<file path="src/rtl/fetch_prefetch_unit.sv">
// Instruction fetch front end: AXI4-Lite read master feeding a prefetch FIFO.
// Optional FETCH_STOP_ON_ERR_EN: stop issuing after an error response.
module fetch_prefetch_unit #(
  parameter int XLEN            = 32,
  parameter int FIFO_DEPTH      = 4,
  parameter int MAX_OUTSTANDING = 2,
  parameter logic [XLEN-1:0] RESET_VEC = 32'h0
) (
  input  logic            clk,
  input  logic            reset,
  input  logic            jump_taken,
  input  logic [XLEN-1:0] jump_addr,
  output logic [XLEN-1:0] imem_axi_araddr,
  output logic [2:0]      imem_axi_arprot,
  output logic            imem_axi_arvalid,
  input  logic            imem_axi_arready,
  input  logic [XLEN-1:0] imem_axi_rdata,
  input  logic [1:0]      imem_axi_rresp,
  input  logic            imem_axi_rvalid,
  output logic            imem_axi_rready,
  output logic            valid_out,
  input  logic            ready_in,
  output logic [XLEN-1:0] PC_IF,
  output logic [XLEN-1:0] IR_IF,
  output logic [1:0]      imem_axi_rresp_IF
);

  localparam int AW = $clog2(FIFO_DEPTH);
  localparam int CW = $clog2(FIFO_DEPTH + 1);
  localparam logic [CW:0] MAX_C = (CW+1)'(MAX_OUTSTANDING);
  localparam logic [CW:0] DEPTH_C = (CW+1)'(FIFO_DEPTH);

  logic [XLEN-1:0] fetch_pc, fetch_pc_nxt;
  logic [XLEN-1:0] resp_pc, resp_pc_nxt;
  logic [XLEN-1:0] araddr_q, araddr_nxt;
  logic            arvalid_q, arvalid_nxt;
  logic            stale, stale_nxt;
  logic [CW-1:0]   inflight, inflight_nxt;
  logic [CW-1:0]   discard, discard_nxt;
  logic [CW-1:0]   cnt, cnt_nxt;
  logic [AW-1:0]   wr_ptr, rd_ptr;
  logic            ar_hs, accept, pop, hold_ar;
  logic            issue_ok, err_stop_nxt, full;

  logic [XLEN-1:0] pc_mem [FIFO_DEPTH];
  logic [XLEN-1:0] ir_mem [FIFO_DEPTH];
  logic [1:0]      rs_mem [FIFO_DEPTH];

`ifdef FETCH_STOP_ON_ERR_EN
  logic err_stop;

  // Sticky error stop, cleared by a redirect.
  always_ff @(posedge clk) begin
    if (reset) err_stop <= 1'b0;
    else       err_stop <= err_stop_nxt;
  end
`endif

  // Credit bookkeeping, redirect handling and AR channel next state.
  always_comb begin
    ar_hs   = arvalid_q && imem_axi_arready;
    hold_ar = arvalid_q && !imem_axi_arready;
    accept  = imem_axi_rvalid && (discard == '0) && !jump_taken;
    pop     = valid_out && ready_in && !jump_taken;

    inflight_nxt = inflight + CW'(ar_hs) - CW'(imem_axi_rvalid);

    if (jump_taken) cnt_nxt = '0;
    else            cnt_nxt = cnt + CW'(accept) - CW'(pop);

    discard_nxt = discard;
    if (imem_axi_rvalid && discard != '0)
      discard_nxt = discard - CW'(1);
    // A stale AR held across a redirect becomes garbage once accepted.
    if (stale && ar_hs)
      discard_nxt = discard_nxt + CW'(1);
    if (jump_taken)
      discard_nxt = inflight_nxt;

    if (jump_taken) stale_nxt = hold_ar;
    else            stale_nxt = stale && !ar_hs;

    if (jump_taken)          fetch_pc_nxt = jump_addr;
    else if (ar_hs && !stale) fetch_pc_nxt = fetch_pc + XLEN'(4);
    else                     fetch_pc_nxt = fetch_pc;

    if (jump_taken)  resp_pc_nxt = jump_addr;
    else if (accept) resp_pc_nxt = resp_pc + XLEN'(4);
    else             resp_pc_nxt = resp_pc;

`ifdef FETCH_STOP_ON_ERR_EN
    if (jump_taken) err_stop_nxt = 1'b0;
    else err_stop_nxt = err_stop || (accept && imem_axi_rresp != 2'b00);
`else
    err_stop_nxt = 1'b0;
`endif

    issue_ok = ({1'b0, inflight_nxt} < MAX_C)
            && (({1'b0, inflight_nxt} + {1'b0, cnt_nxt}) < DEPTH_C)
            && !err_stop_nxt;

    arvalid_nxt = hold_ar ? 1'b1 : issue_ok;
    araddr_nxt  = hold_ar ? araddr_q : fetch_pc_nxt;
  end

  // Control state register.
  always_ff @(posedge clk) begin
    if (reset) begin
      fetch_pc  <= RESET_VEC;
      resp_pc   <= RESET_VEC;
      araddr_q  <= RESET_VEC;
      arvalid_q <= 1'b0;
      stale     <= 1'b0;
      inflight  <= '0;
      discard   <= '0;
      cnt       <= '0;
      wr_ptr    <= '0;
      rd_ptr    <= '0;
    end else begin
      fetch_pc  <= fetch_pc_nxt;
      resp_pc   <= resp_pc_nxt;
      araddr_q  <= araddr_nxt;
      arvalid_q <= arvalid_nxt;
      stale     <= stale_nxt;
      inflight  <= inflight_nxt;
      discard   <= discard_nxt;
      cnt       <= cnt_nxt;
      if (jump_taken) begin
        wr_ptr <= '0;
        rd_ptr <= '0;
      end else begin
        if (accept) wr_ptr <= wr_ptr + AW'(1);
        if (pop)    rd_ptr <= rd_ptr + AW'(1);
      end
    end
  end

  // FIFO storage; contents only matter while counted valid.
  always_ff @(posedge clk) begin
    if (accept) begin
      pc_mem[wr_ptr] <= resp_pc;
      ir_mem[wr_ptr] <= imem_axi_rdata;
      rs_mem[wr_ptr] <= imem_axi_rresp;
    end
  end

  assign full              = ({1'b0, cnt} == DEPTH_C);
  assign valid_out         = (cnt != '0);
  assign PC_IF             = valid_out ? pc_mem[rd_ptr] : '0;
  assign IR_IF             = valid_out ? ir_mem[rd_ptr] : '0;
  assign imem_axi_rresp_IF = valid_out ? rs_mem[rd_ptr] : 2'b00;
  assign imem_axi_araddr   = araddr_q;
  assign imem_axi_arvalid  = arvalid_q;
  assign imem_axi_arprot   = 3'b100;
  assign imem_axi_rready   = 1'b1;

  // Credits must make an accepted response into a full FIFO impossible.
  a_no_overflow: assert property (
    @(posedge clk) disable iff (reset) !(accept && full));

endmodule

</file>
<file path="config.mk">
export PLATFORM = asap7
export DESIGN_NAME = fetch_prefetch_unit
export DESIGN_NICKNAME = d
export VERILOG_FILES = /design/src/rtl/fetch_prefetch_unit.sv
export SDC_FILE = /design/constraint.sdc
export NUM_CORES = 1
export LEC_CHECK = 0
export ABC_AREA = 0
export BUFFER_PORTS_ARGS = -buffer_cell BUFx2_ASAP7_75t_R
export CORE_MARGIN = 1.5
export CORE_UTILIZATION = 47
export CORNER = TC
export DETAILED_ROUTE_END_ITERATION = 7
export PLACE_DENSITY = 0.65
export SLEW_MARGIN = 40
export SYNTH_ARGS = -nofsm -noshare
export SYNTH_HDL_FRONTEND = slang
export SYNTH_SLANG_ARGS = --single-unit
</file>
<file path="constraint.sdc">
# times in ps, capacitances in fF
create_clock -name clk -period 530 [get_ports clk]
set_clock_uncertainty 10 [all_clocks]
set_input_delay 26.5 -clock clk [delete_from_list [all_inputs] [get_ports clk]]
set_output_delay 26.5 -clock clk [all_outputs]
set_load 1 [all_outputs]
</file>
==> summary.txt, run 1 <==
Root Buffer - BUFx8
Worst setup SP type - flop
post-route ant nets - 0
top_reg_cell synth - DFFHQNx1
Pwr per Cell Area - 8960 nW/µm²
first-pass GRT wire length - 8930 µm
via count - 18.8k
status - finished clean
main area contributors after synthesis - DFFHQNx1 42%, NAND2x1 8.6%, OA21x2 7.5%, OA211x2 6.4%, AO21x1 5.7%
via/cell ratio - 7.21
DRT iter0 DRCs - 375
routed len/inst - 2.20 µm
Final Cycle Share - 86.7%
HP Class - in2reg
fraction of layout cells with a size suffix above 1 - 44.4%
Longest Clk Path Bufs - 3
most numerous cell in the Yosys netlist - DFFHQNx1
Synth Warn # - 1
syn avg cell area - 0.127 µm²
setup repair after global routing missed its margin - false
Cell Rows - 87
Fmax - 2180 MHz
Skew-Pair Late Insertion Delay - 94 ps
Layout area overhead - 15.1%
fin util - 54.7%
Least-Margin Pin Slew - 211 ps
#FFs+latches synth - 377
vias in the first global route - 17.5k
static power due to leakage - 295 nW
TNS Setup - 0 ps
Port Buffers - 171
worst path required time - 494 ps
post-route M2 wirelength - 2370 µm
nets@finish - 2,493
H-tree depth - 1
max-slew violation count - 0
Inserted Clock Buffers - 23
Total GRT Usage - 9.46%
Yosys cell types - 35
Seq/Total Area, Yosys - 41.6%
CP Max Fanout - 89
Commonest cells post-synth - 377 x DFFHQNx1, 260 x NAND2x1, 194 x OA21x2
initial core utilization - 47.6%
type of the worst setup path - reg2out
RD Place Congestion - 0.549
Die Y-Extent - 26.7 µm
cell count after synthesis - 2,081
Synth area leader - DFFHQNx1
maxcap violations - 0
Critical Path AT - 423 ps
Synth top area share - 41.6%
clock-pin slew on the worst setup and hold paths - 17 ps
Max VDD drop - 2.81 mV
final setup fails - 0
Rel. slew slack - 34.0%
M3 routed WL - 2750 µm
detailed placer's ending HPWL - 3580 µm
Die W - 26.7 µm
core box area - 556 µm²
asr flop ratio synth - 0%
drt total wl - 5750 µm
CTS Sinks - 377
Critical Path End Type - output port
largest net degree at the start of global routing - 97
Period minus WS final - 459 ps
IO Pins - 176
antenna diode count - 0
WHS - 2.71 ps
synthesized cell area - 264 µm²
iteration count of the initial detailed-routing pass - 4
M4 wire length - 502 µm
Fin. Hold Viols - 0
gr ovfl total - 0
Final Cell Area - 304 µm²
# DRC - 0
DP Area - 273 µm²
CTS tree - built
DIE AREA - 714 µm²
## worst max-delay path, stage by stage, from the launching register on
cell      delay (ps)
DFFHQNx3          98
BUFx6f            52
OA211x2           71
OA21x2            27
BUFx2             20
## through the flow
stage	worst slack (ps)	cells	power, mW
after global routing	74.6	2609	2.81
after global placement	115	2275	1.99
after floorplan	154	2083	1.90
final	70.7	2609	2.72
after detailed placement	110	2280	2.01
after CTS	105	2607	2.73
## final cells by class
class | instances | area, µm²
Fill cell | 2821 | 251
Multi-Input combinational cell | 1338 | 133
Sequential cell | 377 | 110
Timing Repair Buffer | 487 | 37.4
Clock buffer | 36 | 9.14
Inverter | 188 | 8.25
Tap cell | 174 | 5.07
Clock inverter | 5 | 0.991
Tie cell | 4 | 0.175
## placed cells by master, fill, tap and decap left out, types with 3 or more instances in the layout
cell type,n
AOI211x1,5
XOR2x2,8
OR2x2,12
NOR2x1,127
BUFx6f,12
BUFx16f,22
BUFx10,3
INVx1,187
AND4x1,6
OR4x1,37
AO32x1,6
AND2x2,145
OAI21x1,17
DFFHQNx1,375
BUFx4f,7
AND3x1,17
XNOR2x2,41
OA21x2,194
AOI21x1,81
AO21x1,171
OA211x2,145
INVx3,3
BUFx3,14
BUFx8,3
NAND2x1,260
OR3x1,43
BUFx2,459
OR5x1,9
## logic make-up (layout without fill, tap and decap cells)
family / Yosys count / in the layout / synth area share (%)
AND/OR/NAND/NOR: 661 / 661 / 22.3
AO/OA/AOI/OAI: 626 / 626 / 24.9
flip-flops: 377 / 377 / 41.6
buffers and inverters: 364 / 716 / 8.03
XOR/XNOR: 49 / 49 / 2.97
adder cells (fa/ha/maj): 2 / 2 / 0.154
other: 2 / 4 / 0.0331
## state kept, by name (all words and copies together), names as in the netlist, named ones only
signal,cells
ir_mem,128
imem_axi_araddr,32
rd_ptr,2
resp_pc,32
inflight,3
wr_ptr,2
pc_mem,128
cnt,3
discard,3
imem_axi_arvalid,1
rs_mem,8
stale,1
fetch_pc,32
## metal layers
layer	part of all wire, %	GRT usage [%]	vias to the layer above
M3	48	19.7	913
M5	2.2	1.42	0
M7	0	0	-
M4	8.7	2.29	102
M2	41	22.4	10300
M1	-	-	7537
M6	0	0	0
## what timing repair did
action	4_1_cts	5_1_grt
setup buffers	0	0
hold buffers	286	0
gates resized for setup	0	0
hold endpoints to repair	239	0
## power by group
| part | internal, mW | switching [mW] |
|---|---|---|
| logic | 0.456 | 0.289 |
| clock network | 0.364 | 0.309 |
| registers | 1.15 | 0.152 |
## final timing paths
path | start | to | slack (ps) | cells past startpoint
min | ready_in | flop | 3 | 5
min reg2reg | pc_mem[1][13]$_DFFE_PP_ | pc_mem[1][13]$_DFFE_PP_ | 44 | 1
max | flop | IR_IF[28] | 71 | 4
max reg2reg | discard[0]$_SDFF_PP0_ | imem_axi_arvalid$_SDFF_PP0_ | 105 | 8
Power figures use the tool's default switching activity.
==> inputs of run 2 (changes only) <==
--- a/config.mk
+++ b/config.mk
@@ -5,11 +5,12 @@
 export SDC_FILE = /design/constraint.sdc
 export NUM_CORES = 1
 export LEC_CHECK = 0
-export ABC_AREA = 0
+export ABC_AREA = 1
 export BUFFER_PORTS_ARGS = -buffer_cell BUFx2_ASAP7_75t_R
 export CORE_MARGIN = 1.5
 export CORE_UTILIZATION = 47
 export CORNER = TC
+export CTS_CLUSTER_SIZE = 8
 export DETAILED_ROUTE_END_ITERATION = 7
 export PLACE_DENSITY = 0.65
 export SLEW_MARGIN = 40
==> constraint.sdc (replaced) <==
# times in ps, capacitances in fF
create_clock -name clk -period 530 [get_ports clk]
set_clock_uncertainty 10 [all_clocks]
set_input_delay 26.5 -clock clk [delete_from_list [all_inputs] [get_ports clk]]
set_output_delay 26.5 -clock clk [all_outputs]
set_load 5 [all_outputs]
==> run 2 against run 1 <==
  * Flip-flop and latch count is the same
  * Wire length shrank 2.5%
  * Design area grew 1.6%
  * Fmax grew 0.65%
  * Register-to-register slack lost 11 ps
  * Non-clock buffer count grew 2
  * Setup slack gained 2.9 ps
  * Critical endpoint is now imem_axi_rresp_IF[0]
  * Critical path type unchanged
  * Total power grew 12%
  * Sequential share of layout area shrank 0.57 points
  * Clock power grew 57%
  * Global-route usage is essentially flat
  * Cell count is essentially flat
==> summary.txt, run 2 <==
post-synthesis compound-gate area fraction - 29.7% (+4.8 points)
Skew-Pair Late Insertion Delay - 100 ps (+6 ps)
synthesized cell area - 260 µm² (-1.6%)
hold_sp - jump_addr[4]
Max VDD drop - 2.74 mV (-2.4%)
main combinational cell family by area after synthesis - compound AO/OA/AOI/OAI gates
post-route ant nets - 0 (unchanged)
R2R cell count - 9 (+1)
syn avg cell area - 0.128 µm² (+1.1%)
H-tree depth - 2 (+1)
CP Max Fanout - 49 (-45%)
worst setup margin - 73.7 ps (+2.94 ps)
Least-Margin Pin Slew - 196 ps (-15.0 ps)
Fmax - 2190 MHz (+0.65%)
DIE AREA - 704 µm² (-1.4%)
Layout area overhead - 18.8%
worst path required time - 494 ps (about the same)
grt M2 use - 22.4% (about the same)
vias in the first global route - 17.4k (-0.47%)
static power due to leakage - 288 nW (-2.4%)
#FFs+latches synth - 377 (unchanged)
core box area - 545 µm² (-1.8%)
Critical Path End Type - output port
post-route M2 wirelength - 2300 µm (-3.0%)
max-slew violation count - 0 (unchanged)
Period minus WS final - 456 ps (-2.94 ps)
Die Y-Extent - 26.5 µm (-0.70%)
largest net degree at the start of global routing - 133 (+37%)
final setup fails - 0 (unchanged)
Largest regs - ir_mem (128), pc_mem (128)
cell count after synthesis - 2,025 (-2.7%)
gr ovfl total - 0 (unchanged)
nets@finish - 2,498 (+0.20%)
CTS Sinks - 377 (unchanged)
Yosys cell types - 36 (+2.9%)
Post-CTS Setup Inserts - 0 (unchanged)
routed len/inst - 2.15 µm (-2.5%)
worst hold path depth - 5 (unchanged)
global routing usage on M4 - 2.28% (-0.011 points)
adder-cell share of the synthesized area - 0.157% (+0.0025 points)
maxcap violations - 0 (unchanged)
area share of xor/xnor cells in the synthesized design - 1.79% (-1.2 points)
HP Class - in2reg
Synth area leader - DFFHQNx1
first-pass GRT wire length - 8860 µm (-0.78%)
asr flop ratio synth - 0% (unchanged)
fraction of layout cells with a size suffix above 1 - 29.8% (-15 points)
Total GRT Usage - 9.47% (+0.010 points)
Longest Clk Path Bufs - 3 (unchanged)
type of the worst setup path - reg2out
initial core utilization - 47.7% (+0.12 points)
M3 routed WL - 2670 µm (-2.9%)
main area contributors after synthesis - DFFHQNx1 42%, AO21x1 19%, NOR2x1 12%, AOI21x1 7.0%, BUFx2 2.8%
Place WS - 123 ps (+13.8 ps)
TNS Setup - 0 ps (unchanged)
Worst setup SP type - flop
status - finished clean
most common cell after layout, fill and taps aside - AO21x1
reg2reg end - ir_mem[0][22]$_DFFE_PP_
clock-pin slew on the worst setup and hold paths - 11 ps (-7 ps)
detailed placer's ending HPWL - 3450 µm (-3.6%)
Synth Warn # - 1 (unchanged)
Port Buffers - 171 (unchanged)
M3 GRT Util - 19.2% (-0.50 points)
Hold Path End - resp_pc[4]$_SDFFE_PP0P_
Die W - 26.5 µm (-0.70%)
Pwr per Cell Area - 9850 nW/µm² (+10%)
register-to-register setup slack - 94 ps (-11 ps)
Seq/Total Area, Yosys - 42.3% (+0.67 points)
Inserted Clock Buffers - 53 (+130%)
CTS tree - built
IO Pins - 176 (unchanged)
antenna diode count - 0 (unchanged)
Critical Path AT - 420 ps (-3 ps)
Fin. Hold Viols - 0 (unchanged)
# DRC - 0 (unchanged)
most used routing layer - M2
most numerous cell in the Yosys netlist - AO21x1
Root Buffer - BUFx8
Final Cycle Share - 86.1% (-0.56 points)
# fillers - 2,745 (-2.7%)
Commonest cells post-synth - 574 x AO21x1, 377 x DFFHQNx1, 348 x NOR2x1
simple-gate share of the synthesized area - 19.0% (-3.3 points)
drt total wl - 5610 µm (-2.5%)
Rel. slew slack - 38.7% (+4.7 points)
RD Place Congestion - 0.547 (-0.36%)
DRT iter0 DRCs - 289 (-23%)
Synth top area share - 42.3% (+0.67 points)
via count - 18.7k (-0.70%)
most frequent cells in the layout - 574 x AO21x1, 472 x BUFx2, 375 x DFFHQNx1
top_reg_cell synth - DFFHQNx1
iteration count of the initial detailed-routing pass - 4 (unchanged)
M4 wire length - 471 µm (-6.2%)
via/cell ratio - 7.16 (-0.74%)
Cell Rows - 86 (-1.1%)
setup repair after global routing missed its margin - false
Reg2Reg Launch Point - discard[1]$_SDFF_PP0_
==> run 2: cell types whose count changed in the layout (fill, tap and decap cells not counted), moves of 17 or more <==
cell	delta
AND2x2	-94
AO21x1	+403
AO21x2	+17
AOI21x1	+75
BUFx16f	+31
INVx1	-69
NAND2x1	-219
NOR2x1	+221
OA211x2	-139
OA21x2	-155
OR3x1	-30
OR4x1	-32
XNOR2x2	-32
==> run 2: power by group <==
part | internal [mW] | total, mW | switching (mW)
registers | 1.15 | 1.27 | 0.114
clock network | 0.696 | 1.06 | 0.364
logic | 0.387 | 0.715 | 0.327
==> run 2: cell type report <==
| cell class | instances | area, µm² | share of cell area (%) |
|---|---|---|---|
| tie cells | 4 | 0.175 | 0.0566 |
| inverters | 124 | 5.54 | 1.79 |
| multi-input cells | 1375 | 132 | 42.7 |
| well taps | 172 | 5.02 | 1.62 |
| repair buffers | 489 | 38.4 | 12.4 |
| clock buffers | 67 | 17.8 | 5.76 |
| flip-flops and latches | 377 | 110 | 35.6 |
| clock inverters | 2 | 0.248 | 0.0802 |
==> run 2: worst max path at each step <==
| stage | to | slack, ps | depth (start not counted) |
|---|---|---|---|
| 5_1_grt | IR_IF[20] | 64 | 6 |
| 2_1_floorplan | imem_axi_arvalid$_SDFF_PP0_ | 158 | 13 |
| 6_report | imem_axi_rresp_IF[0] | 74 | 7 |
| 3_3_place_gp | imem_axi_arvalid$_SDFF_PP0_ | 129 | 11 |
| 3_5_place_dp | ir_mem[2][11]$_DFFE_PP_ | 123 | 8 |
| 4_1_cts | IR_IF[20] | 77 | 6 |
==> run 2: kinds of logic after synthesis <==
family                     count (synthesis)
buffers and inverters                    271
other                                      2
DFF                                      377
xor gates and xnor gates                  29
AOI/OAI and AO/OA                        812
and+or+nand+nor                          532
adders and majority gates                  2
==> run 2: repair_timing <==
| item | in CTS | in global routing |
|---|---|---|
| resized for setup | 0 | 0 |
| endpoints found under the hold margin | 247 | 0 |
| hold buffers | 290 | 0 |
==> run 2: worst max-delay path, cell delays in order (launching register included) <==
cell      delay, ps
DFFHQNx3         73
BUFx6f           37
BUFx16f          38
BUFx16f          30
AO21x1           33
AO21x1           24
AOI21x1          16
BUFx2            35
==> run 2: layer usage <==
layer / share of wire, % / up-vias
M7: 0 / -
M6: 0 / 0
M5: 2.9 / 0
M4: 8.4 / 159
M3: 48 / 925
M2: 41 / 10100
M1: - / 7513
==> run 2: stage by stage <==
| stage | hold WS, ps | total power [mW] | cell area [µm²] | utilization [%] | instances |
|---|---|---|---|---|---|
| floorplan | 24.7 | 1.87 | 260 | - | 2027 |
| global placement | 46.7 | 1.94 | 268 | 49.1 | 2244 |
| detailed placement | 47.0 | 1.95 | 268 | 49.2 | 2247 |
| CTS | 1.06 | 3.05 | 308 | 56.4 | 2606 |
| global route | 2.35 | 3.13 | 309 | 56.7 | 2610 |
| finish | 7.25 | 3.04 | 309 | 56.7 | 2610 |
==> inputs of run 3 (changes only) <==
--- a/config.mk
+++ b/config.mk
@@ -12,6 +12,7 @@
 export CORNER = TC
 export CTS_CLUSTER_SIZE = 8
 export DETAILED_ROUTE_END_ITERATION = 7
+export GPL_TIMING_DRIVEN = 0
 export PLACE_DENSITY = 0.65
 export SLEW_MARGIN = 40
 export SYNTH_ARGS = -nofsm -noshare
==> run 3 against run 2 <==
  * Via count up 4.7%
  * Cell count rose by 3.8%
  * Wire length is 15% higher
  * Setup slack improved by 24 ps
  * Combinational power increased by 2%
  * Sequential power about the same
  * Global-route usage rose by 1.3 points
  * Total power down 0.84%
  * Core utilization grew 1.1 points
  * Non-clock buffer count rose by 112
  * Critical path depth grew 1
  * Count of clock-buffer cells in the layout shrank 13
  * Critical path type unchanged
  * Largest cell class unchanged
==> summary.txt, run 3 (synthesis gave the netlist of run 2 again) <==
worst path required time - 494 ps (about the same)
# fillers - 2,845 (+3.6%)
Layout area overhead - 21.1%
initial core utilization - 47.7% (unchanged)
post-route ant nets - 0 (unchanged)
CTS Sinks - 377 (unchanged)
Post-CTS Setup Inserts - 0 (unchanged)
# DRC - 0 (unchanged)
Largest regs - ir_mem (128), pc_mem (128)
RD Place Congestion - 0.581 (+6.3%)
IO Pins - 176 (unchanged)
CP top delay family - buffers and inverters
via count - 19.6k (+4.7%)
setup repair after global routing missed its margin - false
most frequent cells in the layout - 574 x AO21x1, 555 x BUFx2, 377 x DFFHQNx1
Least-Margin Pin Slew - 82.4 ps (-114 ps)
core box area - 545 µm² (unchanged)
DIE AREA - 704 µm² (unchanged)
Max VDD drop - 2.74 mV (+0.12%)
CP dominant cell by count - BUFx2
fraction of layout cells with a size suffix above 1 - 32.4% (+2.6 points)
CP Max Fanout - 10 (-80%)
static power due to leakage - 297 nW (+3.4%)
status - finished clean
Die Y-Extent - 26.5 µm (unchanged)
CTS tree - built
Skew-Pair Late Insertion Delay - 100 ps (about the same)
Final Cell Area - 315 µm² (+2.0%)
Gates resized, CTS repair - 0 (unchanged)
Final Cycle Share - 81.5% (-4.6 points)
HP Class - in2reg
Crit-path slowest cell - DFFHQNx1
Port Buffers - 170 (-0.58%)
Worst setup SP type - flop
Root Buffer - BUFx8
first-pass GRT wire length - 9790 µm (+11%)
final setup fails - 0 (unchanged)
H-tree depth - 2 (unchanged)
nets@finish - 2,610 (+4.5%)
DP Area - 278 µm² (+3.4%)
antenna diode count - 0 (unchanged)
max-slew violation count - 0 (unchanged)
Pwr per Cell Area - 9580 nW/µm² (-2.8%)
via/cell ratio - 7.22 (+0.88%)
Period minus WS final - 432 ps (-24.3 ps)
Critical Path AT - 396 ps (-24 ps)
gr ovfl total - 0 (unchanged)
Inserted Clock Buffers - 53 (unchanged)
iteration count of the initial detailed-routing pass - 4 (unchanged)
most common cell after layout, fill and taps aside - AO21x1
Cell Rows - 86 (unchanged)
clock-pin slew on the worst setup and hold paths - 10 ps (about the same)
Rel. slew slack - 74.2% (+36 points)
Longest Clk Path Bufs - 3 (unchanged)
DRT iter0 DRCs - 272 (-5.9%)
worst setup margin - 98.0 ps (+24.3 ps)
final cell count without fillers - 2,710 (+3.8%)
WP buf/inv - 5 (+1)
Placed Cells - 2,369 (+5.4%)
Die W - 26.5 µm (unchanged)
fin util - 57.8% (+1.1 points)
Total GRT Usage - 10.8% (+1.3 points)
Critical Path End Type - output port
maxcap violations - 0 (unchanged)
TNS Setup - 0 ps (unchanged)
type of the worst setup path - reg2out
Fmax - 2310 MHz (+5.6%)
Fin. Hold Viols - 0 (unchanged)
detailed placer's ending HPWL - 4670 µm (+35%)
drt total wl - 6420 µm (+15%)
worst path cell trace - BUFx2 > INVx1 > BUFx2 > BUFx2 > AO21x1 > AO21x1 > AOI21x1 > BUFx2
Max stage delay on crit path - 48 ps (-25 ps)
largest net degree at the start of global routing - 14 (-89%)
Place WS - 120 ps (-3.50 ps)
routed len/inst - 2.37 µm (+10%)
vias in the first global route - 18.2k (+4.6%)
[run 3: cell types whose count changed in the layout (fill, tap and decap cells not counted), moves of 3 or more]
cell,before,now
BUFx16f,53,48
BUFx3,9,32
BUFx6f,12,8
BUFx2,472,555
BUFx12f,2,5
INVx1,118,121
[run 3: final cells by class]
class | instances | area, µm² | share of cell area, %
plain buffers | 147 | 12.8 | 4.06
clock buffers | 54 | 16.3 | 5.19
clock inverters | 3 | 0.394 | 0.125
inverters | 124 | 5.48 | 1.74
multi-input cells | 1375 | 132 | 41.8
flip-flops and latches | 377 | 110 | 34.9
well taps | 172 | 5.02 | 1.59
tie cells | 4 | 0.175 | 0.0555
repair buffers | 454 | 33.1 | 10.5
[run 3: path summary, 6_finish.rpt]
| path | from | endpoint | slack (ps) | cells past startpoint |
|---|---|---|---|---|
| worst min register to register | fetch_pc[1]$_SDFF_PP0_ | imem_axi_araddr[1]$_SDFFE_PP0N_ | 55 | 2 |
| worst max register to register | discard[1]$_SDFF_PP0_ | imem_axi_arvalid$_SDFF_PP0_ | 121 | 12 |
| worst min-delay path | reset | fetch_pc[1]$_SDFF_PP0_ | 6 | 4 |
| worst max-delay path | flop | IR_IF[22] | 98 | 8 |
[run 3: power breakdown]
part           internal [mW]  switching, mW  total (mW)
registers               1.15          0.114        1.27
clock network          0.653          0.364        1.02
logic                  0.392          0.340       0.732
total                   2.20          0.818        3.02
[run 3: layer usage]
metal  up-vias  GRT usage (%)  routed length, µm
M6           0              0                  0
M3        1069           23.0               3190
M5           0           2.09                176
M4         191           2.95                601
M1        7725              -                  -
M2       10600           24.2               2450
M7           -              0                  0
[run 3: what timing repair did]
action | in CTS | in global routing
endpoints found under the setup margin | 0 | 0
hold buffers | 284 | 0
hold endpoints to repair | 243 | 0
[run 3: stage by stage]
step	power, mW	hold WS [ps]
floorplan	1.87	24.7
global placement	1.96	46.8
detailed placement	1.97	46.9
CTS	3.02	0.950
global route	3.10	2.54
finish	3.02	5.58
[run 3: worst reg2reg max path, stage by stage, from the launching register on]
cell and delay (ps):
DFFHQNx1 60, INVx1 17, OR3x1 33, BUFx4f 25, NOR2x2 24, BUFx2 49, NOR2x1 33, FAx1 32
XNOR2x2 44, INVx1 10, OA211x2 28, OAI21x1 14, AOI21x1 15
